===== src/rtl/proc_prog_feeder.sv =====
// ---------------------------------------------------------------------------
// proc_prog_feeder
//
// Instruction source for the 16-bit proc datapath. A host loads a short
// program into a small memory, then pulses start. The feeder presents each
// instruction word on DIN in the proc's time step 0 and each MVI immediate in
// time step 1. It follows the proc's Done pulses so that every issue lines up
// with a fresh step 0.
//
// Parameters
//   DEPTH    program memory words (power of two, DEPTH == 2**AW)
//   AW       program memory address width
//   TIMEOUT  longest run of WAIT cycles without Done before ERROR
//
// Ports
//   Clock      in   1     single clock, everything on posedge
//   Resetn     in   1     synchronous active-low reset (memory not cleared)
//   load_en    in   1     write load_data to mem[load_addr] (IDLE/HALT/ERROR only)
//   load_addr  in   AW    program memory write address
//   load_data  in   16    program word {7'b0, I[2:0], X[2:0], Y[2:0]} or immediate
//   prog_len   in   AW+1  words to issue (immediates count), sampled on start
//   start      in   1     begin execution at address 0 (ignored while busy)
//   Done       in   1     proc Done, combinational from the proc
//   DIN        out  16    word presented to the proc (0 = mv R0,R0 filler)
//   Run        out  1     high while a real program word is on DIN
//   pc         out  AW    address of the next word to issue
//   busy       out  1     high in ARM/ISSUE/IMM/WAIT
//   halted     out  1     high in HALT
//   error      out  1     high in ERROR
// ---------------------------------------------------------------------------
module proc_prog_feeder #(
  parameter int DEPTH   = 32,
  parameter int AW      = 5,
  parameter int TIMEOUT = 4
) (
  input  logic          Clock,
  input  logic          Resetn,
  input  logic          load_en,
  input  logic [AW-1:0] load_addr,
  input  logic [15:0]   load_data,
  input  logic [AW:0]   prog_len,
  input  logic          start,
  input  logic          Done,
  output logic [15:0]   DIN,
  output logic          Run,
  output logic [AW-1:0] pc,
  output logic          busy,
  output logic          halted,
  output logic          error
);

  // Word counter is one bit wider than prog_len: an MVI immediate issued on the
  // last counted slot can push the count one past prog_len.
  localparam int CW  = AW + 2;
  localparam int WDW = (TIMEOUT > 1) ? $clog2(TIMEOUT) : 1;

  localparam logic [2:0] ST_IDLE  = 3'd0;
  localparam logic [2:0] ST_ARM   = 3'd1;
  localparam logic [2:0] ST_ISSUE = 3'd2;
  localparam logic [2:0] ST_IMM   = 3'd3;
  localparam logic [2:0] ST_WAIT  = 3'd4;
  localparam logic [2:0] ST_HALT  = 3'd5;
  localparam logic [2:0] ST_ERROR = 3'd6;

  localparam logic [AW-1:0]  PC_ONE  = AW'(1'b1);
  localparam logic [CW-1:0]  CNT_ONE = CW'(1'b1);
  localparam logic [WDW-1:0] WD_ONE  = WDW'(1'b1);
  localparam logic [WDW-1:0] WD_LAST = WDW'(TIMEOUT - 1);

  // Opcode field I = word[8:6]; any word with bit 8 set is a HALT marker.
  function automatic logic is_halt_marker(input logic [15:0] w);
    return w[8];
  endfunction

  function automatic logic is_mvi(input logic [15:0] w);
    return (w[8:6] == 3'b001);
  endfunction

  function automatic logic is_busy_state(input logic [2:0] s);
    logic b;
    case (s)
      ST_ARM, ST_ISSUE, ST_IMM, ST_WAIT: b = 1'b1;
      default:                           b = 1'b0;
    endcase
    return b;
  endfunction

  logic [15:0]    mem_r [DEPTH];
  logic [2:0]     state_r;
  logic [2:0]     state_s;
  logic [AW-1:0]  pc_s;
  logic [CW-1:0]  count_r;
  logic [CW-1:0]  count_s;
  logic [CW-1:0]  count_inc_s;
  logic [CW-1:0]  len_ext_s;
  logic [AW:0]    len_r;
  logic [AW:0]    len_s;
  logic [WDW-1:0] wd_r;
  logic [WDW-1:0] wd_s;
  logic [15:0]    word_s;
  logic           can_start_s;
  logic           wr_en_s;

  assign word_s      = mem_r[pc];
  assign count_inc_s = count_r + CNT_ONE;
  assign len_ext_s   = {1'b0, len_r};
  assign can_start_s = (state_r == ST_IDLE) || (state_r == ST_HALT) || (state_r == ST_ERROR);
  assign wr_en_s     = load_en && can_start_s;

  // Program memory write port; deliberately unreset so programs survive Resetn.
  always_ff @(posedge Clock) begin
    if (wr_en_s) begin
      mem_r[load_addr] <= load_data;
    end
  end

  // Next-state, pc, word count and watchdog decode.
  always_comb begin
    state_s = state_r;
    pc_s    = pc;
    count_s = count_r;
    len_s   = len_r;
    wd_s    = wd_r;
    case (state_r)
      ST_IDLE, ST_HALT, ST_ERROR: begin
        if (start) begin
          len_s   = prog_len;
          pc_s    = {AW{1'b0}};
          count_s = {CW{1'b0}};
          wd_s    = {WDW{1'b0}};
          if (prog_len == {(AW+1){1'b0}}) begin
            state_s = ST_HALT;
          end else begin
            state_s = ST_ARM;
          end
        end else begin
          state_s = state_r;
        end
      end
      ST_ARM: begin
        // A Done here means the proc returns to step 0 next cycle.
        if (Done) begin
          state_s = ST_ISSUE;
        end else begin
          state_s = ST_ARM;
        end
      end
      ST_ISSUE: begin
        if (Done) begin
          // The proc should be in step 0; a Done now means we lost lock.
          state_s = ST_ERROR;
        end else if (is_halt_marker(word_s)) begin
          state_s = ST_HALT;
        end else begin
          pc_s    = pc + PC_ONE;
          count_s = count_inc_s;
          wd_s    = {WDW{1'b0}};
          if (is_mvi(word_s)) begin
            state_s = ST_IMM;
          end else begin
            state_s = ST_WAIT;
          end
        end
      end
      ST_IMM: begin
        // The immediate is consumed in step 1, which is also the MVI Done cycle.
        pc_s    = pc + PC_ONE;
        count_s = count_inc_s;
        if (!Done) begin
          state_s = ST_ERROR;
        end else if (count_inc_s >= len_ext_s) begin
          state_s = ST_HALT;
        end else begin
          state_s = ST_ISSUE;
        end
      end
      ST_WAIT: begin
        if (Done) begin
          if (count_r >= len_ext_s) begin
            state_s = ST_HALT;
          end else begin
            state_s = ST_ISSUE;
          end
        end else if (wd_r == WD_LAST) begin
          state_s = ST_ERROR;
        end else begin
          wd_s = wd_r + WD_ONE;
        end
      end
      default: begin
        state_s = ST_IDLE;
      end
    endcase
  end

  // DIN/Run follow the current state and the async memory read at pc.
  always_comb begin
    DIN = 16'h0000;
    Run = 1'b0;
    case (state_r)
      ST_ISSUE: begin
        if (is_halt_marker(word_s)) begin
          DIN = 16'h0000;
          Run = 1'b0;
        end else begin
          DIN = word_s;
          Run = 1'b1;
        end
      end
      ST_IMM: begin
        DIN = word_s;
        Run = 1'b1;
      end
      default: begin
        DIN = 16'h0000;
        Run = 1'b0;
      end
    endcase
  end

  // State and registered status outputs; status is decoded from the next state.
  always_ff @(posedge Clock) begin
    if (!Resetn) begin
      state_r <= ST_IDLE;
      pc      <= {AW{1'b0}};
      count_r <= {CW{1'b0}};
      len_r   <= {(AW+1){1'b0}};
      wd_r    <= {WDW{1'b0}};
      busy    <= 1'b0;
      halted  <= 1'b0;
      error   <= 1'b0;
    end else begin
      state_r <= state_s;
      pc      <= pc_s;
      count_r <= count_s;
      len_r   <= len_s;
      wd_r    <= wd_s;
      busy    <= is_busy_state(state_s);
      halted  <= (state_s == ST_HALT);
      error   <= (state_s == ST_ERROR);
    end
  end

endmodule


===== config.mk =====
export PLATFORM = ihp-sg13g2
export DESIGN_NAME = proc_prog_feeder
export DESIGN_NICKNAME = d
export VERILOG_FILES = /design/src/rtl/proc_prog_feeder.sv
export SDC_FILE = /design/constraint.sdc
export NUM_CORES = 1
export LEC_CHECK = 0
export BUFFER_PORTS_ARGS = -buffer_cell sg13g2_buf_2
export CORE_MARGIN = 24
export CORE_UTILIZATION = 35
export CTS_CLUSTER_DIAMETER = 120
export DETAILED_ROUTE_END_ITERATION = 16
export PLACE_DENSITY_LB_ADDON = 0.25
export SLEW_MARGIN = 20
export SYNTH_ARGS = -nofsm -noshare
export SYNTH_HDL_FRONTEND = slang
export SYNTH_SLANG_ARGS = --single-unit

===== constraint.sdc =====
create_clock -name Clock -period 5.05 [get_ports Clock]
set_input_delay 1.01 -clock Clock [delete_from_list [all_inputs] [get_ports Clock]]
set_output_delay 1.01 -clock Clock [all_outputs]
set_load 0.03 [all_outputs]

==> results of run 1 <==
## registers in the layout, summed over array words and instances (netlist names), named ones only
register  flops
len_r         6
busy          1
error         1
state_r       3
count_r       7
mem_r       512
pc            5
halted        1
wd_r          2
## power breakdown
group / internal [W] / total [W] / switching, W
clock network: 0.00279 / 0.00415 / 0.00136
registers: 0.00693 / 0.00721 / 0.000287
logic: 0.000624 / 0.000983 / 0.000358
total: 0.0103 / 0.0123 / 0.00201
## cell families (layout without fill, tap and decap cells)
logic type | count (synthesis) | in the layout | share of synthesized area [%]
multiplexers | 680 | 680 | 31.9
AND/OR/NAND/NOR | 256 | 256 | 4.71
flip-flops | 543 | 543 | 56.0
other | 1 | 543 | 0.0153
buffers and inverters | 245 | 390 | 5.11
XOR/XNOR | 2 | 2 | 0.0611
AO/OA/AOI/OAI | 110 | 110 | 2.27
## worst max-delay path, cell delays in order, from the launching register on
cell	delay (ns)
dfrbpq_1	0.26
buf_1	0.30
buf_1	0.33
mux4_1	0.20
mux2_1	0.13
nand2_1	0.06
and4_1	0.25
o21ai_1	0.11
buf_1	0.29
nor2_1	0.23
buf_2	0.18
## final timing paths
check               start            to  cells past startpoint  slack (ns)
max                  flop       DIN[12]                     10        1.36
min          mem_r[6][13]  mem_r[6][13]                      1        0.31
max reg2reg          flop          busy                     12        1.88
min reg2reg  mem_r[6][13]  mem_r[6][13]                      1        0.31
## routing by layer
| metal | track usage [%] | up-vias | routed length (µm) | part of all wire (%) |
|---|---|---|---|---|
| Metal1 | - | 8033 | - | - |
| Metal2 | 15.4 | 7126 | 46500 | 51 |
| Metal3 | 11.9 | 141 | 43300 | 48 |
| Metal5 | 0 | - | 0 | 0 |
| Metal4 | 0.00725 | 0 | 699 | 0.77 |
## area by class of cell
class / instances / area share [%]
Clock buffer: 97 / 7.91
Clock inverter: 1 / 0.00979
Inverter: 26 / 0.261
Multi-Input combinational cell: 1048 / 33.3
Sequential cell: 543 / 47.8
Tie cell: 543 / 7.08
Timing Repair Buffer: 266 / 3.66
## cell usage in the layout, fill, tap and decap left out, drive strengths merged
| cell | n |
|---|---|
| dfrbpq | 543 |
| tiehi | 543 |
| mux2 | 539 |
| buf | 363 |
| mux4 | 141 |
| nor2 | 90 |
| o21ai | 50 |
| a21oi | 39 |
| nand2 | 39 |
| nand2b | 32 |
| nor2b | 30 |
| inv | 27 |
| nor3 | 23 |
| nor4 | 14 |
| a221oi | 10 |
| a22oi | 8 |
| and2 | 7 |
| nand4 | 4 |
| or3 | 3 |
| and4 | 3 |
| nand3b | 3 |
| or2 | 3 |
| a21o | 3 |
| nand3 | 2 |
| and3 | 2 |
| or4 | 1 |
| xnor2 | 1 |
| xor2 | 1 |
## through the flow
stage,total power (W),instance area [µm²],util [%]
after detailed placement,0.00824,51200,38.3
after floorplan,0.00795,51500,-
final,0.0123,55600,41.6
after global placement,0.00821,51200,38.3
after global routing,0.0127,55600,41.6
after CTS,0.0124,55600,41.6
==> impl_metrics.py, run 1 <==
metrics = {
    "timing": {
        "drv_fanout": 1,
        "setup_tns_ns": 0,
        "rsz0062_at_grt": "no",
        "period_minus_slack_ns": 3.69,
        "slew_violations": 0,
        "slew_headroom_pct": 65.4,
        "setup_ws_ns": 1.36,
        "max_freq_mhz": 271,
        "hold_viol_final": 0,
        "setup_violations": 0,
        "whs_ns": 0.314,
        "worstMarginPinSlew_ns": 0.869,
        "finalClockSkew_ns": 0.00910,
        "finalCritPeriodShare_pct": 73.0,
    },
    "worst_setup_path": {
        "cp.required_ns": 4.04,
        "crit_type": "flop to output port",
        "cp-end-kind": "output port",
        "critPathArrivalTime_ns": 2.68,
        "cp-start-kind": "flop",
        "worstPathMaxFanout": 8,
    },
    "yosys": {
        "synth_top_cell_by_area": "dfrbpq_1",
        "synth_top_cell_area_share_pct": 56.0,
        "synthFlopType": "dfrbpq_1",
        "synth.distinct_cells": 39,
        "yosys_warnings": 1,
        "synth_cells": 1837,
        "ys_top_cells_by_area": "dfrbpq_1 56%, mux2_1 21%, mux4_1 11%, buf_1 1.7%, nor2_1 1.3%",
        "synth_common_cells": "543 x dfrbpq_1, 539 x mux2_1, 141 x mux4_1, 112 x buf_1, 88 x nor2_1",
        "yosysMostFrequentCell": "dfrbpq_1",
        "yosysSeqAreaShare_pct": 56.0,
        "ys_seq_elements": 543,
        "syn_area_per_cell_um2": 25.9,
        "synth_area_mm2": 0.0475,
    },
    "placement": {
        "place_ws_ns": 1.55,
        "placed_cells": 2426,
        "portBuffers": 56,
        "gp_congestion": 0.468,
        "dp_hpwl_mm": 67.5,
    },
    "floorplanning": {
        "dieArea_mm2": 0.174,
        "die_w_um": 417,
        "fp.coreArea_mm2": 0.134,
        "rows": 96,
        "io_pins": 57,
        "start_util_pct": 35.6,
        "tapCellCount": 0,
        "die_y_um": 417,
    },
    "clock_tree": {
        "cts-root-buf": "buf_16",
        "clockBufferDepth": 3,
        "hold_buffers": 0,
        "clock_latency_ns": 0.33,
        "clock_sinks": 543,
        "ctsResizeCount": 0,
        "clkSlewWorstSetupHoldPaths_ns": 0.02,
        "post-cts-setup-buffers": 0,
        "cts-htree-levels": 4,
        "cts_buffers": 85,
        "cts_tree": "built",
    },
    "routing": {
        "ant_nets": 0,
        "wl_mm": 90.5,
        "vias": 15300,
        "dr.pass1.iters": 5,
        "via_per_inst": 6.06,
        "detail_route.wl_per_cell_um": 35.9,
        "dr.first_iter.drc_count": 576,
        "drc": 0,
    },
    "global_routing": {
        "track_usage_pct": 6.77,
        "antenna_found_initial": 0,
        "grt-ovfl-total": 0,
        "grt_pass1_wl_mm": 134,
        "grt_pass1_vias": 17015,
        "grt_max_degree": 17,
    },
    "final_layout": {
        "multi_input_area_mm2": 0.0185,
        "antennaDiodeCount": 0,
        "layout.cells.non_filler": 2524,
        "fin_nets": 2545,
        "drive_gt1_share_pct": 6.70,
        "syn2layout_area_growth_pct": 17.0,
        "fillers": 7625,
        "regArea_mm2": 0.0266,
    },
    "run_status": {
        "outcome": "finished with violations",
        "violations": "max-fanout violations",
    },
    "power": {
        "leakage_nw": 5240,
        "p_per_area_mw_per_mm2": 222,
        "ir_drop_mv": 2.99,
    },
    "worst_hold_path": {
        "min_path_type": "flop to flop",
    },
    "run": {
        "max_cap_viol_count": 0,
    },
}
Note: power is estimated with default switching activity, not from simulation.
==> inputs of run 2 (changes only) <==
ABC_AREA = 1   (was default)
clock period = 3.52 ns   (was 5.05 ns; I/O delays follow)
==> impl_metrics.py, run 2 <==
metrics = {
    "final_layout": {
        "layout.cells.non_filler": 3917,
        "fin_util_pct": 41.4,
        "largest_registers": "mem_r (512), count_r (7), len_r (6)",
        "largest_register_ff_count": 512,
        "stdcell_area_mm2": 0.0575,
        "fin_nets": 3938,
        "final_common_cell": "nand2_1",
        "antennaDiodeCount": 0,
        "layout_common_cells": "684 x nand2_1, 653 x o21ai_1, 543 x tiehi",
        "largest-register": "mem_r",
        "fillers": 8725,
        "syn2layout_area_growth_pct": 16.5,
        "drive_gt1_share_pct": 5.23,
    },
    "yosys": {
        "ys_seq_elements": 543,
        "ys_top_cells_by_area": "dfrbpq_1 54%, o21ai_1 12%, nand2_1 10%, nand3_1 4.2%, a21oi_1 4.1%",
        "synth_area_mm2": 0.0494,
        "yosys_warnings": 1,
        "synthFlopType": "dfrbpq_1",
        "synth_top_cell_by_area": "dfrbpq_1",
        "synth_top_cell_area_share_pct": 53.9,
        "synth.distinct_cells": 36,
        "yosysSeqAreaShare_pct": 53.9,
        "yosysMostFrequentCell": "nand2_1",
        "synth_common_cells": "685 x nand2_1, 653 x o21ai_1, 543 x dfrbpq_1, 229 x nand3_1, 225 x a21oi_1",
        "syn_area_per_cell_um2": 15.7,
        "synth_cells": 3154,
    },
    "clock_tree": {
        "cts-htree-levels": 4,
        "clock_latency_ns": 0.34,
        "cts-root-buf": "buf_16",
        "post-cts-setup-buffers": 0,
        "clkSlewWorstSetupHoldPaths_ns": 0.03,
        "cts_tree": "built",
        "ctsResizeCount": 0,
        "hold_buffers": 0,
        "clockBufferDepth": 3,
        "cts_buffers": 85,
        "clock_sinks": 543,
    },
    "routing": {
        "vias": 22550,
        "via_per_inst": 5.76,
        "dr.pass1.iters": 5,
        "drc": 0,
        "dr.first_iter.drc_count": 1146,
        "wl_mm": 110,
        "detail_route.wl_per_cell_um": 28.1,
        "ant_nets": 0,
    },
    "worst_setup_path": {
        "r2r-end": "mem_r[11][12]",
        "cp.required_ns": 2.82,
        "crit_top_cell": "buf_1",
        "cp-start-kind": "flop",
        "crit_type": "flop to output port",
        "crit_chain": "buf_2 -> buf_1 -> buf_1 -> buf_1 -> buf_1 -> buf_1 -> buf_1 -> a21oi_1 -> o21ai_1 -> nand3_1 -> a21oi_1 -> o21ai_1 -> a21oi_1 -> buf_2",
        "critPathArrivalTime_ns": 2.49,
        "rrSetupSlack_ns": 0.99,
        "cp-end-kind": "output port",
        "slowest_stage": "buf_1",
        "worstPathMaxFanout": 8,
        "r2r_start": "state_r[2]",
        "worstRegToRegCells": 12,
        "cpPeakStageDelay_ns": 0.21,
    },
    "worst_hold_path": {
        "hp-start": "mem_r[11][15]",
        "min_path_type": "flop to flop",
        "hold_path_end": "mem_r[11][15]",
        "hold_depth": 2,
    },
    "timing": {
        "rsz0062_at_grt": "no",
        "slew_violations": 0,
        "setup_violations": 0,
        "setup_tns_ns": 0,
        "max_freq_mhz": 314,
        "drv_fanout": 1,
        "finalCritPeriodShare_pct": 90.6,
        "period_minus_slack_ns": 3.19,
        "slew_headroom_pct": 74.4,
        "finalClockSkew_ns": 0.0118,
        "worstMarginPinSlew_ns": 0.642,
        "hold_viol_final": 0,
    },
    "floorplanning": {
        "dieArea_mm2": 0.179,
        "die_y_um": 424,
        "fp.coreArea_mm2": 0.139,
        "die_w_um": 424,
        "io_pins": 57,
        "start_util_pct": 35.5,
        "rows": 98,
        "tapCellCount": 0,
    },
    "global_routing": {
        "track_usage_pct": 7.92,
        "grt_max_degree": 17,
        "grt_pass1_wl_mm": 164,
        "grt-ovfl-total": 0,
        "antenna_found_initial": 0,
        "grt_pass1_vias": 22782,
    },
    "placement": {
        "gp_congestion": 0.440,
        "postPlaceCellArea_mm2": 0.0531,
        "placed_cells": 3819,
        "dp_hpwl_mm": 83.9,
        "portBuffers": 56,
    },
    "run_status": {
        "violations": "max-fanout violations",
        "outcome": "finished with violations",
    },
    "power": {
        "leakage_nw": 5350,
        "ir_drop_mv": 6.04,
        "p_per_area_mw_per_mm2": 350,
        "power_w": 0.0201,
    },
    "run": {
        "max_cap_viol_count": 0,
    },
}
==> run 2: cell types whose count changed after synthesis, moves of 64 or more <==
| cell | delta |
|---|---|
| mux2_1 | -539 |
| inv_1 | +131 |
| nand3_1 | +227 |
| mux4_1 | -141 |
| nand2_1 | +649 |
| buf_4 | +64 |
| nand2b_1 | +130 |
| a21oi_1 | +186 |
| o21ai_1 | +603 |
==> run 2: final cells by class <==
class / count / area, µm² / share of cell area [%]
Inverter: 161 / 905 / 1.57
Clock inverter: 1 / 5.44 / 0.00946
Tie cell: 543 / 3940 / 6.85
Timing Repair Buffer: 434 / 3290 / 5.71
Multi-Input combinational cell: 2138 / 18400 / 32.0
Sequential cell: 543 / 26600 / 46.2
Clock buffer: 97 / 4400 / 7.65
==> run 2: worst max-delay path by stage <==
stage	from	to	slack [ns]	cells past startpoint
after CTS	flop	DIN[9]	0.02	15
after global routing	flop	DIN[4]	0.01	12
after global placement	flop	DIN[9]	0.46	15
after detailed placement	flop	DIN[9]	0.43	15
after floorplan	flop	DIN[11]	1.37	12
final	flop	DIN[0]	0.33	14
==> run 2: cells by family after synthesis <==
| family | share of synthesized area [%] |
|---|---|
| buf+inv | 8.86 |
| other cells | 0.0147 |
| compound gates | 17.5 |
| simple gates | 19.7 |
| xor+xnor | 0.0882 |
| flops | 53.9 |
==> run 2: worst max-delay path, delay by kind of cell (launching register included) <==
kind,cells,cell delay [ns]
buffers and inverters,8,1.43
AOI/OAI and AO/OA,5,0.41
DFF,1,0.20
and+or+nand+nor,1,0.10
==> run 2: per-stage QoR <==
stage               hold WS (ns)  worst slack [ns]
finish                     0.282             0.330
global route               0.293            0.0123
CTS                        0.286            0.0174
detailed placement         0.279             0.425
global placement           0.275             0.461
floorplan                  0.265              1.37
==> run 2: power by group <==
part | switching [W] | internal (W) | total, W
clock network | 0.00198 | 0.00400 | 0.00599
registers | 0.000640 | 0.0109 | 0.0116
logic | 0.00148 | 0.00110 | 0.00258
==> run 2: per-layer routing <==
metal	GRT usage (%)	vias to the layer above	routed length, µm
Metal3	13.8	368	51900
Metal5	0	-	70
Metal1	-	11850	-
Metal4	0.0303	12	2570
Metal2	18.3	10320	55500
==> inputs of run 3 (changes only) <==
--- a/config.mk
+++ b/config.mk
@@ -10,4 +10,5 @@
 export CORE_MARGIN = 24
 export CORE_UTILIZATION = 35
+export CTS_BUF_LIST = sg13g2_buf_8
 export CTS_CLUSTER_DIAMETER = 120
 export DETAILED_ROUTE_END_ITERATION = 16
==> constraint.sdc (replaced) <==
create_clock -name Clock -period 3.52 [get_ports Clock]
set_input_delay 0.704 -clock Clock [delete_from_list [all_inputs] [get_ports Clock]]
set_output_delay 0.704 -clock Clock [all_outputs]
set_load 0.02 [all_outputs]
==> impl_metrics.py, run 3 (synthesized netlist as in run 2, its figures left out) <==
metrics = {
    "run_status": {
        "outcome": "finished with violations",
        "violations": "max-fanout violations",
    },
    "worst_setup_path": {
        "worstPathMaxFanout": 8,
        "cp-end-kind": "output port",
        "cp-start-kind": "flop",
        "worstRegToRegCells": 12,
        "cp.required_ns": 2.82,
        "crit_type": "flop to output port",
        "critPathArrivalTime_ns": 2.54,
    },
    "final_layout": {
        "largest-register": "mem_r",
        "drive_gt1_share_pct": 5.31,
        "antennaDiodeCount": 0,
        "largest_registers": "mem_r (512), count_r (7), len_r (6)",
        "stdcell_area_mm2": 0.0554,
        "syn2layout_area_growth_pct": 12.3,
        "layout_common_cells": "684 x nand2_1, 653 x o21ai_1, 543 x dfrbpq_1, 543 x tiehi, 357 x buf_1",
        "final_common_cell": "nand2_1",
        "fillers": 8814,
        "largest_register_ff_count": 512,
        "fin_nets": 3937,
    },
    "global_routing": {
        "track_usage_pct": 7.84,
        "grt_pass1_vias": 22819,
        "grt-ovfl-total": 0,
        "grt_pass1_wl_mm": 163,
        "grt_max_degree": 17,
        "antenna_found_initial": 0,
    },
    "timing": {
        "setup_tns_ns": 0,
        "slew_headroom_pct": 65.9,
        "period_minus_slack_ns": 3.25,
        "finalCritPeriodShare_pct": 92.3,
        "hold_viol_final": 0,
        "finalClockSkew_ns": 0.0136,
        "max_freq_mhz": 308,
        "slew_violations": 0,
        "rsz0062_at_grt": "no",
        "setup_violations": 0,
        "drv_fanout": 1,
        "worstMarginPinSlew_ns": 0.855,
    },
    "clock_tree": {
        "cts_tree": "built",
        "clkSlewWorstSetupHoldPaths_ns": 0.03,
        "clock_latency_ns": 0.39,
        "clockBufferDepth": 3,
        "post-cts-setup-buffers": 0,
        "clock_sinks": 543,
        "cts-htree-levels": 4,
        "cts_buffers": 85,
        "cts-root-buf": "buf_8",
    },
    "power": {
        "power_switching_share_pct": 21.0,
        "p_int_w": 0.0140,
        "power.switching_w": 0.00374,
        "pwr-share-seq_pct": 64.9,
        "p_per_area_mw_per_mm2": 321,
        "clkPwrFrac_pct": 20.7,
        "ir_drop_mv": 8.75,
        "leakage_nw": 5430,
        "power_frac_comb_pct": 14.5,
    },
    "floorplanning": {
        "die_w_um": 424,
        "die_y_um": 424,
        "dieArea_mm2": 0.179,
        "start_util_pct": 35.5,
        "io_pins": 57,
        "fp.coreArea_mm2": 0.139,
        "rows": 98,
        "tapCellCount": 0,
    },
    "run": {
        "max_cap_viol_count": 0,
    },
    "placement": {
        "portBuffers": 56,
        "gp_congestion": 0.446,
        "dp_hpwl_mm": 83.8,
        "postPlaceCellArea_mm2": 0.0531,
    },
    "worst_hold_path": {
        "min_path_type": "flop to flop",
        "hold_depth": 2,
    },
    "routing": {
        "via_per_inst": 5.76,
        "drc": 0,
        "detail_route.wl_per_cell_um": 28.0,
        "vias": 22565,
        "ant_nets": 0,
        "dr.pass1.iters": 5,
        "wl_metal4_mm": 2.40,
        "dr.first_iter.drc_count": 1082,
        "wl_metal3_mm": 51.2,
        "wl_mm": 110,
        "wl_metal2_mm": 56.0,
    },
}
run 3: layer usage:
metal,up-vias,share of wire (%),global-route usage [%]
Metal4,0,2.2,0.0326
Metal1,11849,-,-
Metal5,-,0,0
Metal3,345,47,13.6
Metal2,10371,51,18.1
run 3: what timing repair did:
action | in CTS | in global routing
gates resized for setup | 0 | 2
hold buffers | 0 | 0
setup endpoints to repair | 0 | 5
run 3: stage by stage:
step | total power [W] | util (%) | instances | hold WS, ns | worst slack (ns)
detailed placement | 0.0142 | 38.2 | 3818 | 0.279 | 0.574
finish | 0.0178 | 39.9 | 3916 | 0.285 | 0.272
floorplan | 0.0135 | - | 3696 | 0.265 | 1.46
global placement | 0.0141 | 38.2 | 3818 | 0.275 | 0.597
global route | 0.0186 | 39.9 | 3916 | 0.299 | 0.00779
CTS | 0.0178 | 39.9 | 3916 | 0.289 | 0.121
run 3: final cells by class:
cell class / count / area [µm²] / area share [%]
inverter: 161 / 905 / 1.63
sequential: 543 / 26600 / 48.0
tie: 543 / 3940 / 7.11
clock inverter: 1 / 5.44 / 0.00982
multi-input combinational: 2138 / 18400 / 33.2
clock buffer: 97 / 2290 / 4.13
timing repair buffer: 433 / 3290 / 5.94
run 3: worst max-delay path, stage by stage, from the launching register on:
cell      delay, ns
dfrbpq_1       0.34
buf_2          0.22
buf_1          0.21
buf_1          0.21
buf_1          0.20
buf_1          0.20
o21ai_1        0.10
a21oi_1        0.09
o21ai_1        0.09
a21oi_1        0.16
nor2_1         0.07
nor3_1         0.14
buf_2          0.14
run 3: final timing paths:
path	startpoint	endpoint	slack (ns)
worst max-delay path	flop	DIN[3]	0.27
worst min-delay path	mem_r[26][10]	mem_r[26][10]	0.29
worst max register to register	state_r[2]	mem_r[2][15]	0.99
worst min register to register	mem_r[26][10]	mem_r[26][10]	0.29
run 3: power by group through the flow:
stage | sequential [W] | combinational (W) | clock [W]
after floorplan | 0.0114 | 0.00204 | 0
after global placement | 0.0116 | 0.00250 | 0
after detailed placement | 0.0116 | 0.00255 | 0
after CTS | 0.0115 | 0.00256 | 0.00372
after global routing | 0.0117 | 0.00294 | 0.00395
final | 0.0115 | 0.00257 | 0.00368
